### src/rtl/ccm_lsu_pkg.sv
// ---------------------------------------------------------------------------
// ccm_lsu_pkg
//   Shared definitions for the CCM load/store port:
//     - request size encodings carried on req_size
//     - FSM state type used by ccm_lsu_port
//     - lane widths used by the alignment logic
// ---------------------------------------------------------------------------
package ccm_lsu_pkg;

    localparam logic [1:0] SZ_BYTE = 2'd0;
    localparam logic [1:0] SZ_HALF = 2'd1;
    localparam logic [1:0] SZ_WORD = 2'd2;

    localparam int BYTE_W = 8;
    localparam int HALF_W = 16;

    typedef enum logic [1:0] {
        IDLE      = 2'd0,
        LOAD_WAIT = 2'd1,
        RMW_WAIT  = 2'd2
    } lsu_state_e;

endpackage

### src/rtl/ccm_lsu_align.sv
// ---------------------------------------------------------------------------
// ccm_lsu_align
//   Purely combinational lane logic for the CCM load/store port.
//     word      : word returned by the controller (or forwarded write data)
//     size      : SZ_BYTE / SZ_HALF / SZ_WORD
//     lane      : byte address bits [1:0]
//     ld_signed : sign-extend sub-word load results
//     st_wdata  : right-aligned store data
//     ld_rdata  : extracted and extended load result
//     st_word   : word with the store byte(s) merged into their lane(s)
// ---------------------------------------------------------------------------
module ccm_lsu_align
    import ccm_lsu_pkg::*;
#(
    parameter int DATA_WIDTH = 32
) (
    input  logic [DATA_WIDTH-1:0] word,
    input  logic [1:0]            size,
    input  logic [1:0]            lane,
    input  logic                  ld_signed,
    input  logic [DATA_WIDTH-1:0] st_wdata,
    output logic [DATA_WIDTH-1:0] ld_rdata,
    output logic [DATA_WIDTH-1:0] st_word
);

    logic [BYTE_W-1:0] ld_byte;
    logic [HALF_W-1:0] ld_half;

    // Byte k sits at bits [8k+7:8k]; half h sits at bits [16h+15:16h].
    always_comb begin
        ld_byte  = word[{lane, 3'b000} +: BYTE_W];
        ld_half  = word[{lane[1], 4'b0000} +: HALF_W];
        ld_rdata = word;
        case (size)
            SZ_BYTE: ld_rdata = {{(DATA_WIDTH-BYTE_W){ld_signed & ld_byte[BYTE_W-1]}}, ld_byte};
            SZ_HALF: ld_rdata = {{(DATA_WIDTH-HALF_W){ld_signed & ld_half[HALF_W-1]}}, ld_half};
            default: ld_rdata = word;
        endcase
    end

    always_comb begin
        st_word = word;
        case (size)
            SZ_BYTE: st_word[{lane, 3'b000} +: BYTE_W]    = st_wdata[BYTE_W-1:0];
            SZ_HALF: st_word[{lane[1], 4'b0000} +: HALF_W] = st_wdata[HALF_W-1:0];
            default: st_word = st_wdata;
        endcase
    end

endmodule

### src/rtl/ccm_lsu_port.sv
// ---------------------------------------------------------------------------
// ccm_lsu_port
//   Core-side initiator for the CCM controller. Turns byte/half/word LSU
//   requests into word-wide controller reads and writes; sub-word stores are
//   done as read-modify-write because the controller has no byte enables.
//   A read of the word written in the previous cycle would see stale data
//   (the controller registers its write), so such requests are stalled one
//   cycle, or, with CCM_LSU_FWD_EN defined, served from the last written word.
//
//   Optional feature macro: CCM_LSU_FWD_EN (write-to-read forwarding).
//
//   Ports
//     clk, rst_n                 clock, asynchronous active-low reset
//     req_valid / req_ready      request handshake
//     req_we, req_addr, req_size,
//     req_signed, req_wdata      request fields (byte address, right-aligned data)
//     resp_valid, resp_rdata,
//     resp_err                   one-cycle response pulse
//     cntlr_rd, cntlr_raddr      controller read strobe / word address
//     cntlr_rd_data,
//     cntlr_rd_valid             read return, one cycle after cntlr_rd
//     cntlr_wr, cntlr_waddr,
//     cntlr_wr_data              controller write strobe / word address / data
// ---------------------------------------------------------------------------
module ccm_lsu_port
    import ccm_lsu_pkg::*;
#(
    parameter int ADDR_WIDTH = 11,
    parameter int DATA_WIDTH = 32
) (
    input  logic                  clk,
    input  logic                  rst_n,
    input  logic                  req_valid,
    output logic                  req_ready,
    input  logic                  req_we,
    input  logic [ADDR_WIDTH+1:0] req_addr,
    input  logic [1:0]            req_size,
    input  logic                  req_signed,
    input  logic [DATA_WIDTH-1:0] req_wdata,
    output logic                  resp_valid,
    output logic [DATA_WIDTH-1:0] resp_rdata,
    output logic                  resp_err,
    output logic                  cntlr_rd,
    output logic [ADDR_WIDTH-1:0] cntlr_raddr,
    input  logic [DATA_WIDTH-1:0] cntlr_rd_data,
    input  logic                  cntlr_rd_valid,
    output logic                  cntlr_wr,
    output logic [ADDR_WIDTH-1:0] cntlr_waddr,
    output logic [DATA_WIDTH-1:0] cntlr_wr_data
);

    lsu_state_e state, state_nxt;

    logic [ADDR_WIDTH-1:0] word_addr;
    logic [1:0]            lane;
    logic                  misalign;
    logic                  needs_rd;
    logic                  hazard;
    logic                  fwd_hit;
    logic                  accept;
    logic                  advance;
    logic                  use_fwd;

    // Request fields captured at acceptance
    logic [1:0]            size_p1;
    logic [1:0]            lane_p1;
    logic                  signed_p1;
    logic [DATA_WIDTH-1:0] wdata_p1;
    logic [ADDR_WIDTH-1:0] waddr_p1;

    logic                  last_wr;
    logic [ADDR_WIDTH-1:0] last_waddr;

    logic [DATA_WIDTH-1:0] src_word;
    logic [DATA_WIDTH-1:0] ld_rdata;
    logic [DATA_WIDTH-1:0] st_word;

    logic                  resp_valid_nxt;
    logic                  resp_err_nxt;
    logic [DATA_WIDTH-1:0] resp_rdata_nxt;

    assign word_addr = req_addr[ADDR_WIDTH+1:2];
    assign lane      = req_addr[1:0];

    assign misalign = (req_size == 2'd3)
                    || (req_size == SZ_HALF && lane[0])
                    || (req_size == SZ_WORD && lane != 2'd0);

    // Loads and sub-word stores read the word first; word stores never do.
    assign needs_rd = !misalign && !(req_we && req_size == SZ_WORD);

    assign hazard = last_wr && req_valid && needs_rd && (word_addr == last_waddr);

`ifdef CCM_LSU_FWD_EN
    logic [DATA_WIDTH-1:0] last_wdata;
    logic                  fwd_p1;

    // last_wdata only changes on a write, so it still holds the colliding
    // word in the wait state after a forwarded request was accepted.
    always_ff @(posedge clk or negedge rst_n) begin
        if (!rst_n) begin
            last_wdata <= '0;
            fwd_p1     <= 1'b0;
        end else begin
            if (cntlr_wr)
                last_wdata <= cntlr_wr_data;
            if (accept)
                fwd_p1 <= fwd_hit;
        end
    end

    assign req_ready = rst_n && (state == IDLE);
    assign fwd_hit   = hazard;
    assign use_fwd   = fwd_p1;
    assign src_word  = fwd_p1 ? last_wdata : cntlr_rd_data;
`else
    assign req_ready = rst_n && (state == IDLE) && !hazard;
    assign fwd_hit   = 1'b0;
    assign use_fwd   = 1'b0;
    assign src_word  = cntlr_rd_data;
`endif

    assign accept  = req_valid && req_ready;
    assign advance = use_fwd || cntlr_rd_valid;

    ccm_lsu_align #(
        .DATA_WIDTH (DATA_WIDTH)
    ) u_align (
        .word      (src_word),
        .size      (size_p1),
        .lane      (lane_p1),
        .ld_signed (signed_p1),
        .st_wdata  (wdata_p1),
        .ld_rdata  (ld_rdata),
        .st_word   (st_word)
    );

    always_comb begin
        state_nxt      = state;
        cntlr_rd       = 1'b0;
        cntlr_raddr    = '0;
        cntlr_wr       = 1'b0;
        cntlr_waddr    = '0;
        cntlr_wr_data  = '0;
        resp_valid_nxt = 1'b0;
        resp_err_nxt   = 1'b0;
        resp_rdata_nxt = '0;
        case (state)
            IDLE: begin
                // Stray or stale read returns are ignored here.
                if (accept) begin
                    if (misalign) begin
                        resp_valid_nxt = 1'b1;
                        resp_err_nxt   = 1'b1;
                    end else if (req_we && req_size == SZ_WORD) begin
                        cntlr_wr       = 1'b1;
                        cntlr_waddr    = word_addr;
                        cntlr_wr_data  = req_wdata;
                        resp_valid_nxt = 1'b1;
                    end else begin
                        cntlr_rd    = !fwd_hit;
                        cntlr_raddr = fwd_hit ? '0 : word_addr;
                        state_nxt   = req_we ? RMW_WAIT : LOAD_WAIT;
                    end
                end
            end
            LOAD_WAIT: begin
                if (advance) begin
                    resp_valid_nxt = 1'b1;
                    resp_rdata_nxt = ld_rdata;
                    state_nxt      = IDLE;
                end
            end
            RMW_WAIT: begin
                if (advance) begin
                    cntlr_wr       = 1'b1;
                    cntlr_waddr    = waddr_p1;
                    cntlr_wr_data  = st_word;
                    resp_valid_nxt = 1'b1;
                    state_nxt      = IDLE;
                end
            end
            default: state_nxt = IDLE;
        endcase
    end

    // Stage boundary: accept -> wait state / response register
    always_ff @(posedge clk or negedge rst_n) begin
        if (!rst_n) begin
            state      <= IDLE;
            resp_valid <= 1'b0;
            resp_err   <= 1'b0;
            resp_rdata <= '0;
            size_p1    <= '0;
            lane_p1    <= '0;
            signed_p1  <= 1'b0;
            wdata_p1   <= '0;
            waddr_p1   <= '0;
            last_wr    <= 1'b0;
            last_waddr <= '0;
        end else begin
            state      <= state_nxt;
            resp_valid <= resp_valid_nxt;
            resp_err   <= resp_err_nxt;
            resp_rdata <= resp_rdata_nxt;
            if (accept) begin
                size_p1   <= req_size;
                lane_p1   <= lane;
                signed_p1 <= req_signed;
                wdata_p1  <= req_wdata;
                waddr_p1  <= word_addr;
            end
            last_wr    <= cntlr_wr;
            last_waddr <= cntlr_waddr;
        end
    end

endmodule

### config.mk
export PLATFORM = ihp-sg13g2
export DESIGN_NAME = ccm_lsu_port
export DESIGN_NICKNAME = d
export VERILOG_FILES = /design/src/rtl/ccm_lsu_pkg.sv /design/src/rtl/ccm_lsu_align.sv /design/src/rtl/ccm_lsu_port.sv
export SDC_FILE = /design/constraint.sdc
export NUM_CORES = 1
export LEC_CHECK = 0
export BUFFER_PORTS_ARGS = -buffer_cell sg13g2_buf_1
export CAP_MARGIN = 25
export CORE_ASPECT_RATIO = 0.75
export CORE_MARGIN = 30
export CORE_UTILIZATION = 40
export DETAILED_ROUTE_END_ITERATION = 8
export GPL_ROUTABILITY_DRIVEN = 0
export GPL_TIMING_DRIVEN = 0
export SLEW_MARGIN = 20
export SYNTH_ARGS = -nofsm -noshare
export SYNTH_HDL_FRONTEND = slang
export SYNTH_SLANG_ARGS = --single-unit
### constraint.sdc
create_clock -name clk -period 3.4 [get_ports clk]
set_clock_uncertainty 0.05 [all_clocks]
set_input_delay 0 -clock clk [delete_from_list [all_inputs] [get_ports clk]]
set_output_delay 0 -clock clk [all_outputs]
set_load 0.02 [all_outputs]
**Word level (Yosys, flattened, before mapping)**

Index checks and enable logic that the tools add are counted.

- Output and inout port bits: 91
- Bits in registers: 96
- Logic and storage cells: 93

- Add/sub/neg operators: 2
- Equality and inequality tests: 11
- Reductions and logical operators: 20
- Shift-type cells: 6
- Muxes and demuxes: 41
- Bitwise gates (word level): 2

Operator list:

| cell | count |
|---|---|
| two-way mux 32 bit | 6 |
| one-hot mux 32 bit (2 select lines) | 3 |
| two-way mux 11 bit | 8 |
| bitwise mux 32 bit | 2 |
| variable shift 16 x 7 -> 32 bit (first input constant) | 1 |
| variable shift 8 x 7 -> 32 bit (first input constant) | 1 |
| indexed part select 16 x 7 -> 32 bit | 1 |
| indexed part select 32 x 6 -> 16 bit | 1 |
| indexed part select 32 x 6 -> 8 bit | 1 |
| indexed part select 8 x 7 -> 32 bit | 1 |
| one-hot mux 11 bit (2 select lines) | 1 |
| negation 5 -> 7 bit | 2 |
| two-way mux 1 bit | 13 |
| equality test 11 bit | 1 |
| logical AND 1 bit | 10 |
| two-way mux 2 bit | 5 |
| equality test 2 x 1 -> 1 bit (second input constant) | 3 |
| equality test 2 bit (second input constant) | 3 |
| inequality test 2 bit (second input constant) | 3 |
| zero test 2 bit | 2 |
| one-hot mux 1 bit (2 select lines) | 2 |
| one-hot mux 2 bit (2 select lines) | 1 |
| AND reduction 4 bit | 1 |
| zero test 1 bit | 3 |
| 5 further kinds | 7 |

**Logic depth before layout (Yosys ltp)**

Gate-level depths: netlist of run 1.

- Depth after elaboration: 13
- Gate-level depth with buffers: 9
- Mapped depth without buffers: 5

**Hierarchy**

From an unflattened synthesis of run 1, not the netlist that was laid out.

- Cell total of the unflattened synthesis: 566
- Area, all modules: 9,854.6 µm²

Modules (own cells, without submodules):

| module | times used | cells an instance | seq. area each (µm²) | area an instance (µm²) |
|---|---|---|---|---|
| ccm_lsu_port | 1 | 337 | 4,702.9 | 7,432.0 |
| ccm_lsu_align | 1 | 229 | 0.0 | 2,422.6 |

**Least setup slack after synthesis of run 1**

OpenSTA, ideal clock, no wires.

- Path type: register to register
- Start: reg state[0]
- End: reg last_waddr[0]
- Arrival time: 0.968 ns
- Library setup time: 0.141 ns
- Path slack: 2.241 ns
- Cell stages (with the launch flop): 9
- Cells stage by stage: dfrbpq_1 > nor2_1 > nand3_1 > buf_2 > nor4_1 > buf_2 > buf_2 > a22oi_1 > inv_1

- Word-level cells in the longest chain between the ends: 6

Ends and longest elaborated chain:

| item | line | source |
|---|---|---|
| start: declaration | ccm_lsu_port.sv:52 | `lsu_state_e state, state_nxt;` |
| start signal: assignment | ccm_lsu_port.sv:202 | `state <= state_nxt;` |
| zero test 2 bit | ccm_lsu_port.sv:117, ccm_lsu_port.sv:148 |  |
| logical AND 1 bit (2 in a row) | ccm_lsu_port.sv:117 | `assign req_ready = rst_n && (state == IDLE) && !hazard;` |
| logical AND 1 bit | ccm_lsu_port.sv:123 | `assign accept = req_valid && req_ready;` |
| two-way mux 11 bit | ccm_lsu_port.sv:151 | `if (accept) begin` |
| one-hot mux 11 bit (2 select lines) * | ccm_lsu_port.sv:148 | `case (state)` |
| net cntlr_waddr[0] | ccm_lsu_port.sv:48 | `output logic [ADDR_WIDTH-1:0] cntlr_waddr,` |
| end signal: assignment | ccm_lsu_port.sv:214 | `last_waddr <= cntlr_waddr;` |
| end: declaration | ccm_lsu_port.sv:72 | `logic [ADDR_WIDTH-1:0] last_waddr;` |

The timed path passes the listed nets; every way through them passes the cells marked *.
A chain may end at the register's enable or synchronous reset.

**Final worst setup path of run 1**

- Start: reg lane_p1[0]
- End: out cntlr_wr_data[6]

- Word-level cells in the longest chain between the ends: 6

Ends and longest elaborated chain:

| item | line | source |
|---|---|---|
| start: declaration | ccm_lsu_port.sv:66 | `logic [1:0] lane_p1;` |
| start signal: assignment | ccm_lsu_port.sv:208 | `lane_p1 <= lane;` |
| negation 5 -> 7 bit * | ccm_lsu_align.sv:44 | `SZ_BYTE: st_word[{lane, 3'b000} +: BYTE_W] = st_wdata[BYTE_W-1:0];` |
| indexed part select 8 x 7 -> 32 bit / variable shift 8 x 7 -> 32 bit (equally long branches) | ccm_lsu_align.sv:44 |  |
| bitwise mux 32 bit * | ccm_lsu_align.sv:44 |  |
| one-hot mux 32 bit (2 select lines) * | ccm_lsu_align.sv:43 | `case (size)` |
| two-way mux 32 bit * | ccm_lsu_port.sv:175 | `if (advance) begin` |
| one-hot mux 32 bit (2 select lines) * | ccm_lsu_port.sv:148 |  |
| end: declaration | ccm_lsu_port.sv:49 | `output logic [DATA_WIDTH-1:0] cntlr_wr_data` |

Every way passes the cells marked *; elsewhere a longest branch is shown, timed or not.

==> run metrics, run 1 <==
status complete, but fails checks; violated checks max-fanout violations; critical path peak fanout 8; VDD IR max 0.00522 V; drt first pass iters 4; path depth of the worst reg2reg path 9; flops & latches, synth 96; pin count of the biggest net entering global routing 17; Placement Rows 35; layout cell share with drive strength beyond 1 ~4.8%; hold_ws 0.0202 ns; Fill cells about 1300; Critical Path Start lane_p1[0]; Synth-to-Final Area Change 39.4%; CORE AREA 0.0238 sq mm; H-tree depth 4; antenna diode count 0; Netlist cell types 28; minimum clock period between 2 and 2.5 ns; Top FF cell, synth dfrbpq_1; cts repair resizes 0; Max Cap Violations 0; worst hold path endpoint resp_rdata[10]; CTS Sinks between 90 and 100; Hold Crit Depth 3; clock slew at reported path FFs 0.03 ns; Final Total Pwr 3.49 mW; HPWL after DPL about 25 mm; hold crit path type input port to register; initial antenna violation count 0; HP Start cntlr_rd_data[10]; ANT nets after route 0; via count 5700; Residual DRC 0; initial drt markers ~440; Final nets between 900 and 1000; Die Area 0.0467 sq mm; CP startpoint kind register; Buffers on Ports ~170; syn_area_per_cell roughly 17 sq um; height of the die around 200 um; Mapped Nets between 600 and 700; setup TNS 0 ns; Syn Inst Count 562; Slew Limit Fails 0; Post-Syn Area between 0.009 and 0.01 sq mm; Tightest Pin Transition about 0.34 ns; clk root buf buf_8; first-pass GRT wire length approximately 46 mm; dpl cells around 790; wire per inst between 30 and 40 um; final period utilization 62.0%; Critical Path AT roughly 2.1 ns; Num CTS Buffers 17; max frequency about 0.47 GHz; total grt overflow 0; CP Capture Type primary output; RR Startpoint last_waddr[2]; CP Class register to primary output; final hold violations 0; max_slew headroom a little under nine tenths; r2r endpoint wdata_p1[30]; die width 240 um; FF-to-FF setup slack approximately 1.5 ns; GRT Util Overall about 8.9%; Worst Path Required 3.35 ns; IO Pins 176; Ys Warns 1; TAP cells 0; RSZ-0062 raised after global routing no; Lkg Pwr between 700 and 800 nW; CTS Buffer Depth 2; Initial Util between 40 and 50%; vias in the first global route 5854; Vias/cell approximately 6.4; Power Density between 200 and 300 mW/mm^2; pins over their fanout limit 1; final core occ between 50% and 60%; Setup violations, final 0; final std cells w/o fill approximately 900; Seq/Total Area, Yosys about half; CTS tree done; WL final approximately 32 mm; Skew-Pair Late Insertion Delay roughly 0.3 ns
==> synth_stat cells, types with 14 or more instances <==
library cell | number | area (sq um)
a21oi_1 | 49 | 445
dfrbpq_1 | 96 | 4700
a22oi_1 | 42 | 456
and2_1 | 20 | 181
o21ai_1 | 40 | 363
nor2b_1 | 17 | 154
nand2_1 | 43 | 312
buf_1 | 29 | 210
a221oi_1 | 22 | 319
buf_2 | 14 | 127
mux2_1 | 67 | 1220
inv_1 | 38 | 207
nand3_1 | 14 | 127
==> registers in the layout (all words and copies together) (netlist names) <==
name	cells
lane_p1	2
wdata_p1	32
waddr_p1	11
last_waddr	11
resp_err	1
resp_valid	1
resp_rdata	32
signed_p1	1
size_p1	2
state	2
last_wr	1
==> placed cells by master (no fill, tap or decap) <==
master         netlist  layout
a21o_1              12      12
nand4_1              3       3
a221oi_1            22      22
a21oi_1             49      49
nor3_2               2       2
dlygate4sd3_1        0      85
mux2_1              67      67
o21ai_1             40      40
or3_1                7       7
xnor2_1             11      11
a22oi_1             42      42
and3_1               3       3
and2_1              20      20
buf_2               14      14
inv_1               38      38
nand3_1             14      14
dfrbpq_1            96      96
nor2_1              10      10
a21oi_2              1       1
buf_16               0      16
buf_4                6       6
nor4_1               2       2
nor2b_1             17      17
nand3b_1             2       2
or2_1                4       4
nand2_1             43      43
nor3_1               1       1
buf_1               29     261
buf_8                3       4
nand2b_1             4       4
==> critical path: stages (launching register included) <==
cell and delay (ns):
dfrbpq_1 0.17, buf_4 0.07, buf_1 0.14, nor2b_1 0.11
buf_4 0.08, buf_1 0.16, o21ai_1 0.13, buf_4 0.15
buf_4 0.11, buf_1 0.17, mux2_1 0.22, a22oi_1 0.09
inv_1 0.05, buf_1 0.13
==> where the power goes <==
group | internal, mW | total, mW | switching, mW
logic | 0.324 | 0.695 | 0.370
clock network | 0.704 | 1.05 | 0.344
registers | 1.68 | 1.74 | 0.0631
==> area by class of cell <==
class                      count  area [sq um]  area share, %
buffer                        52           495           3.66
clock buffer                  17           749           5.54
inverter                      38           207           1.53
multi-input combinational    376          4290           31.8
sequential                    96          4700           34.8
timing repair buffer         317          3070           22.7
==> worst max path at each step <==
| stage | end | slack, ns | cells past startpoint |
|---|---|---|---|
| after floorplan | last_waddr[0] | 2.24 | 8 |
| after global placement | cntlr_wr_data[9] | 0.05 | 9 |
| after detailed placement | wdata_p1[30] | 1.41 | 11 |
| after CTS | cntlr_wr_data[6] | 1.32 | 13 |
| after global routing | cntlr_wr_data[6] | 1.17 | 13 |
| final | cntlr_wr_data[6] | 1.29 | 13 |
==> logic make-up after synthesis <==
group / synth area share (%)
AO/OA/AOI/OAI: 18.0
XOR/XNOR: 1.65
buffers and inverters: 7.24
flip-flops: 48.5
multiplexers: 12.5
AND/OR/NAND/NOR: 12.0
==> timing repair <==
action                    in CTS  in global routing
hold buffers                  85                  0
hold endpoints to repair      94                  0
setup buffers                  0                  0
==> metrics by stage <==
stage	worst slack (ns)	cell area [sq um]
after floorplan	2.24	9700
after global placement	0.0522	11000
after detailed placement	1.41	11400
after CTS	1.32	13500
after global routing	1.17	13500
final	1.29	13500
==> per-layer routing <==
metal	wire length, um	share of wire (%)	track usage [%]	vias up
Metal1	-	-	-	2739
Metal2	15500	49	21.5	2675
Metal5	110	0.35	0.0440	-
Metal4	2200	6.9	0.796	10
Metal3	14000	44	14.1	276
(Power assumes the default switching activity.)
==> inputs of run 2 (changes only) <==
clock period = 2 ns   (was 3.4 ns; I/O delays follow)
==> run metrics, run 2 (synthesized netlist as in run 1, its figures left out) <==
Final nets 984 (+0.10%); HPWL after DPL 25.5 mm (unchanged); Worst Path Required 1.95 ns (-1.40 ns); max frequency around 0.53 GHz; drt first pass iters 4 (unchanged); CTS Sinks 96 (unchanged); Setup violations, final 0 (unchanged); hold_ws 0.0280 ns (+0.00776 ns); setup TNS 0 ns (unchanged); hold crit path type input port to register; setup slack at placement 0.00650 ns (-1.40 ns); first-pass GRT wire length 46.0 mm (unchanged); GRT Util Overall 8.89% (unchanged); CP startpoint kind register; CTS tree done; slowest CP cell a221oi_1; status complete, but fails checks; FF-to-FF setup slack 0.25 ns (-1.24 ns); Vias/cell 6.43 (+1.1%); CP Class register to primary output; CP Capture Type primary output; VDD IR max 0.00888 V (+70%); final period utilization 94.4%; violated checks max-fanout violations; final std cells w/o fill 897 (+0.11%); Slew Limit Fails 0 (unchanged); crit-path max cell delay 0.25 ns (+0.03 ns); Top delay family on crit path buffers and inverters; height of the die 195 um (unchanged); Die Area 0.0467 sq mm (unchanged); ANT nets after route 0 (unchanged); CTS Buffer Depth 2 (unchanged); die width 240 um (unchanged); initial drt markers 451 (+2.0%); wire per inst 35.6 um (+0.33%); Tightest Pin Transition 0.370 ns (+0.0285 ns); CORE AREA 0.0238 sq mm (unchanged); total grt overflow 0 (unchanged); Max Cap Violations 0 (unchanged); vias in the first global route 5854 (unchanged); Residual DRC 0 (unchanged); commonest non-fill, non-tap cell in the layout buf_1; Initial Util 40.8% (unchanged); most frequent cells in the layout buf_1, dfrbpq_1, dlygate4sd3_1; Buffers on Ports 174 (unchanged); H-tree depth 4 (unchanged); Placement Rows 35 (unchanged); initial antenna violation count 0 (unchanged); Lkg Pwr 734 nW (-0.11%); clk root buf buf_8; layout cell share with drive strength beyond 1 5.80% (+1.0 points); Skew-Pair Late Insertion Delay 0.30 ns (about the same); IO Pins 176 (unchanged); fin worst setup slack 0.112 ns (-1.18 ns); dpl cells 793 (unchanged); max_slew headroom 85.3% (-1.1 points); CP bufs+invs 7 (-2); crit-path cells buf_2 -> buf_2 -> buf_2 -> buf_1 -> buf_1 -> buf_1 -> a221oi_1 -> a21oi_1 -> o21ai_1 -> buf_1; Power Density 438 mW/mm^2 (+70%); pins over their fanout limit 1 (unchanged); WL final 32.0 mm (+0.45%); final hold violations 0 (unchanged); pin count of the biggest net entering global routing 17 (unchanged); TAP cells 0 (unchanged); antenna diode count 0 (unchanged); Critical Path AT 1.84 ns (-0.22 ns); Top Registers resp_rdata: 32 flops, wdata_p1: 32 flops; critical path peak fanout 8 (unchanged); Worst path most repeated cell buf_1; clock slew at reported path FFs 0.03 ns (about the same); minimum clock period about 1.9 ns; via count 5769 (+1.2%); Num CTS Buffers 17 (unchanged); RSZ-0062 raised after global routing no; Synth-to-Final Area Change 39.6%
[run 2: cell count changes in the layout (fill, tap and decap cells not counted)]
cell and delta:
buf_1 -8, buf_2 +9
[run 2: per-stage QoR]
step	power (mW)	utilization, %	area [sq um]
floorplan	3.63	-	9700
finish	5.94	57.0	13500
global placement	3.95	46.2	11000
CTS	5.92	56.9	13500
detailed placement	4.02	47.9	11400
global route	6.12	57.0	13500
[run 2: power by group]
group,switching (mW),internal [mW]
Clock,0.586,1.20
Sequential,0.107,2.86
Combinational,0.633,0.557
[run 2: final timing paths]
path,end,from,cells past startpoint
worst min-delay path,resp_rdata[10],cntlr_rd_data[10],3
worst max register to register,wdata_p1[14],last_waddr[9],9
max in group asynchronous,resp_rdata[13],rst_n,6
worst max-delay path,cntlr_wr_data[31],lane_p1[1],10
worst min register to register,wdata_p1[26],wdata_p1[26],1
min in group asynchronous,wdata_p1[4],rst_n,3
[run 2: final cells by class]
type                    instances  area, sq um
fillers                      1290        10200
flip-flops and latches         96         4700
multi-input cells             376         4290
repair buffers                318         3100
clock buffers                  17          749
plain buffers                  52          495
inverters                      38          207
[run 2: timing repair]
action	4_1_cts	5_1_grt
endpoints found under the hold margin	94	0
endpoints found under the setup margin	3	25
gates resized for setup	2	7
hold buffers	85	0
setup buffers	0	1
[run 2: worst min-delay path: cells and delay by family]
| family | cells | cell delay [ns] |
|---|---|---|
| buf+inv | 1 | 0.12 |
| compound gates | 2 | 0.21 |
[run 2: metal layers]
layer | track usage (%) | routed length [um]
Metal3 | 14.1 | 14000
Metal2 | 21.5 | 15500
Metal5 | 0.0440 | 225
Metal4 | 0.796 | 2200
==> inputs of run 3 (changes only) <==
clock period = 1.8 ns   (was 2 ns; I/O delays follow)
==> run metrics, run 3 (synthesized netlist as in run 1, its figures left out) <==
P_sw 1.48 mW (+12%); TAP cells 0 (unchanged); violated checks max-fanout violations; Worst Path Required 1.75 ns (-0.20 ns); vias in the first global route 5848 (-0.10%); CTS tree done; Initial Util 40.8% (unchanged); IO Pins 176 (unchanged); max_slew headroom 86.4% (+1.2 points); max layer used Metal5; pins over their fanout limit 1 (unchanged); pin count of the biggest net entering global routing 17 (unchanged); GRT Util Overall 8.87% (-0.016 points); layout cell share with drive strength beyond 1 10.5% (+4.7 points); CP startpoint kind register; status complete, but fails checks; most frequent cells in the layout buf_1, dfrbpq_1, dlygate4sd3_1; antenna diode count 0 (unchanged); max frequency roughly 0.59 GHz; path depth of the worst reg2reg path 9 (unchanged); ANT nets after route 0 (unchanged); Metal4 WL post-DR 2.52 mm (+14%); Comb pwr share 21.1% (+1.0 points); Max Cap Violations 0 (unchanged); CP Capture Type primary output; Top Registers resp_rdata: 32 flops, wdata_p1: 32 flops; CTS Sinks 96 (unchanged); via count 5809 (+0.69%); Setup violations, final 0 (unchanged); internal power 5.20 mW (+13%); Num CTS Buffers 17 (unchanged); drt first pass iters 5 (+1); Die Area 0.0467 sq mm (unchanged); VDD IR max 0.00986 V (+11%); minimum clock period ~1.7 ns; clock slew at reported path FFs 0.03 ns (about the same); Vias/cell 6.40 (-0.53%); Buffers on Ports 174 (unchanged); Residual DRC 0 (unchanged); total grt overflow 0 (unchanged); initial antenna violation count 0 (unchanged); Critical Path AT 1.64 ns (-0.20 ns); RSZ-0062 raised after global routing yes; Skew-Pair Late Insertion Delay 0.31 ns (about the same); r2r endpoint wdata_p1[14]; hold crit path type input port to asynchronous set/reset pin; initial drt markers 478 (+6.0%); final period utilization between 90 and 100%; worst setup path endpoint cntlr_wr_data[31]; setup TNS 0 ns (unchanged); Final nets 995 (+1.1%); critical path peak fanout 8 (unchanged); RR Startpoint last_waddr[9]; Critical Path Start lane_p1[1]; wl on Metal2 15.7 mm (+1.3%); clk root buf buf_8; CP Class register to primary output; HPWL after DPL 25.5 mm (unchanged); wire per inst 35.7 um (+0.12%); first-pass GRT wire length 45.9 mm (-0.11%); Tightest Pin Transition 0.340 ns (-0.0293 ns); Synth-to-Final Area Change 43.6%; WL final 32.4 mm (+1.4%); Cell Area, Placed 0.0114 sq mm (unchanged); clock power share 29.6% (-0.4 points); Slew Limit Fails 0 (unchanged); Seq pwr share 49.3% (-0.6 points); Placement Rows 35 (unchanged); die width 240 um (unchanged); H-tree depth 4 (unchanged); sw frac 22.2% (-0.15 points); FF-to-FF setup slack 0.15 ns (-0.10 ns); Fill cells 1245 (-3.5%); height of the die 195 um (unchanged); hold_ws 0.194 ns (+0.166 ns); final hold violations 0 (unchanged); post-route cell area 0.0139 sq mm (+2.8%); commonest non-fill, non-tap cell in the layout buf_1; Lkg Pwr 726 nW (-1.1%); CORE AREA 0.0238 sq mm (unchanged); Power Density 479 mW/mm^2 (+9.4%); Metal3 wire length 13.9 mm (-0.81%); CTS Buffer Depth 2 (unchanged)
run 3: cell count changes in the layout (fill, tap and decap cells not counted), moves of 2 or more:
cell    previous run  this run
buf_1            253       227
buf_2             23        42
and3_2             0         2
and3_1             3         1
buf_8              4        13
buf_4              6        13
run 3: worst min-delay path by stage:
| stage | cells past startpoint | slack, ns | end |
|---|---|---|---|
| after floorplan | 0 | 0.05 | lane_p1[0] |
| after global placement | 2 | 0.15 | wdata_p1[26] |
| after detailed placement | 2 | 0.15 | wdata_p1[27] |
| after CTS | 3 | 0.00004 | resp_rdata[10] |
| after global routing | 3 | 0.15 | wdata_p1[1] |
| final | 3 | 0.19 | wdata_p1[4] |
run 3: layout make-up:
| class | count | area, sq um | share of cell area [%] |
|---|---|---|---|
| Buffer | 49 | 501 | 3.60 |
| Multi-Input combinational cell | 376 | 4320 | 31.0 |
| Sequential cell | 96 | 4700 | 33.8 |
| Clock buffer | 17 | 749 | 5.38 |
| Timing Repair Buffer | 332 | 3450 | 24.8 |
| Inverter | 38 | 209 | 1.50 |
run 3: stage by stage:
stage	setup WS, ns	total power [mW]	utilization [%]	std cells
2_1_floorplan	0.641	4.03	-	562
3_3_place_gp	-1.55	4.39	46.2	736
3_5_place_dp	-0.193	4.46	47.9	793
4_1_cts	0.0141	6.59	57.1	895
5_1_grt	-0.0189	6.90	58.6	908
6_report	0.110	6.68	58.6	908
run 3: power by group through the flow:
| stage | registers [mW] | logic, mW | clock network (mW) |
|---|---|---|---|
| after detailed placement | 3.31 | 1.15 | 0 |
| final | 3.29 | 1.41 | 1.98 |
| after CTS | 3.29 | 1.29 | 2.00 |
| after floorplan | 3.28 | 0.751 | 0 |
| after global placement | 3.32 | 1.07 | 0 |
| after global routing | 3.31 | 1.50 | 2.09 |
run 3: layer usage:
layer / global-route usage (%) / vias to the layer above
Metal5: 0 / -
Metal1: - / 2763
Metal3: 14.1 / 326
Metal4: 0.705 / 18
Metal2: 21.5 / 2702
run 3: what timing repair did:
action | 4_1_cts | 5_1_grt
gates resized for setup | 20 | 59
hold buffers | 85 | 1
setup buffers | 1 | 13
endpoints found under the hold margin | 94 | 1
pin swaps | 1 | 6
setup endpoints to repair | 46 | 66
run 3: worst max-delay path: stages, from the launching register on:
cell	delay, ns
dfrbpq_1	0.17
buf_2	0.07
buf_4	0.09
buf_2	0.10
buf_4	0.09
buf_1	0.11
buf_4	0.12
a221oi_1	0.21
a21oi_1	0.09
o21ai_1	0.12
buf_2	0.14
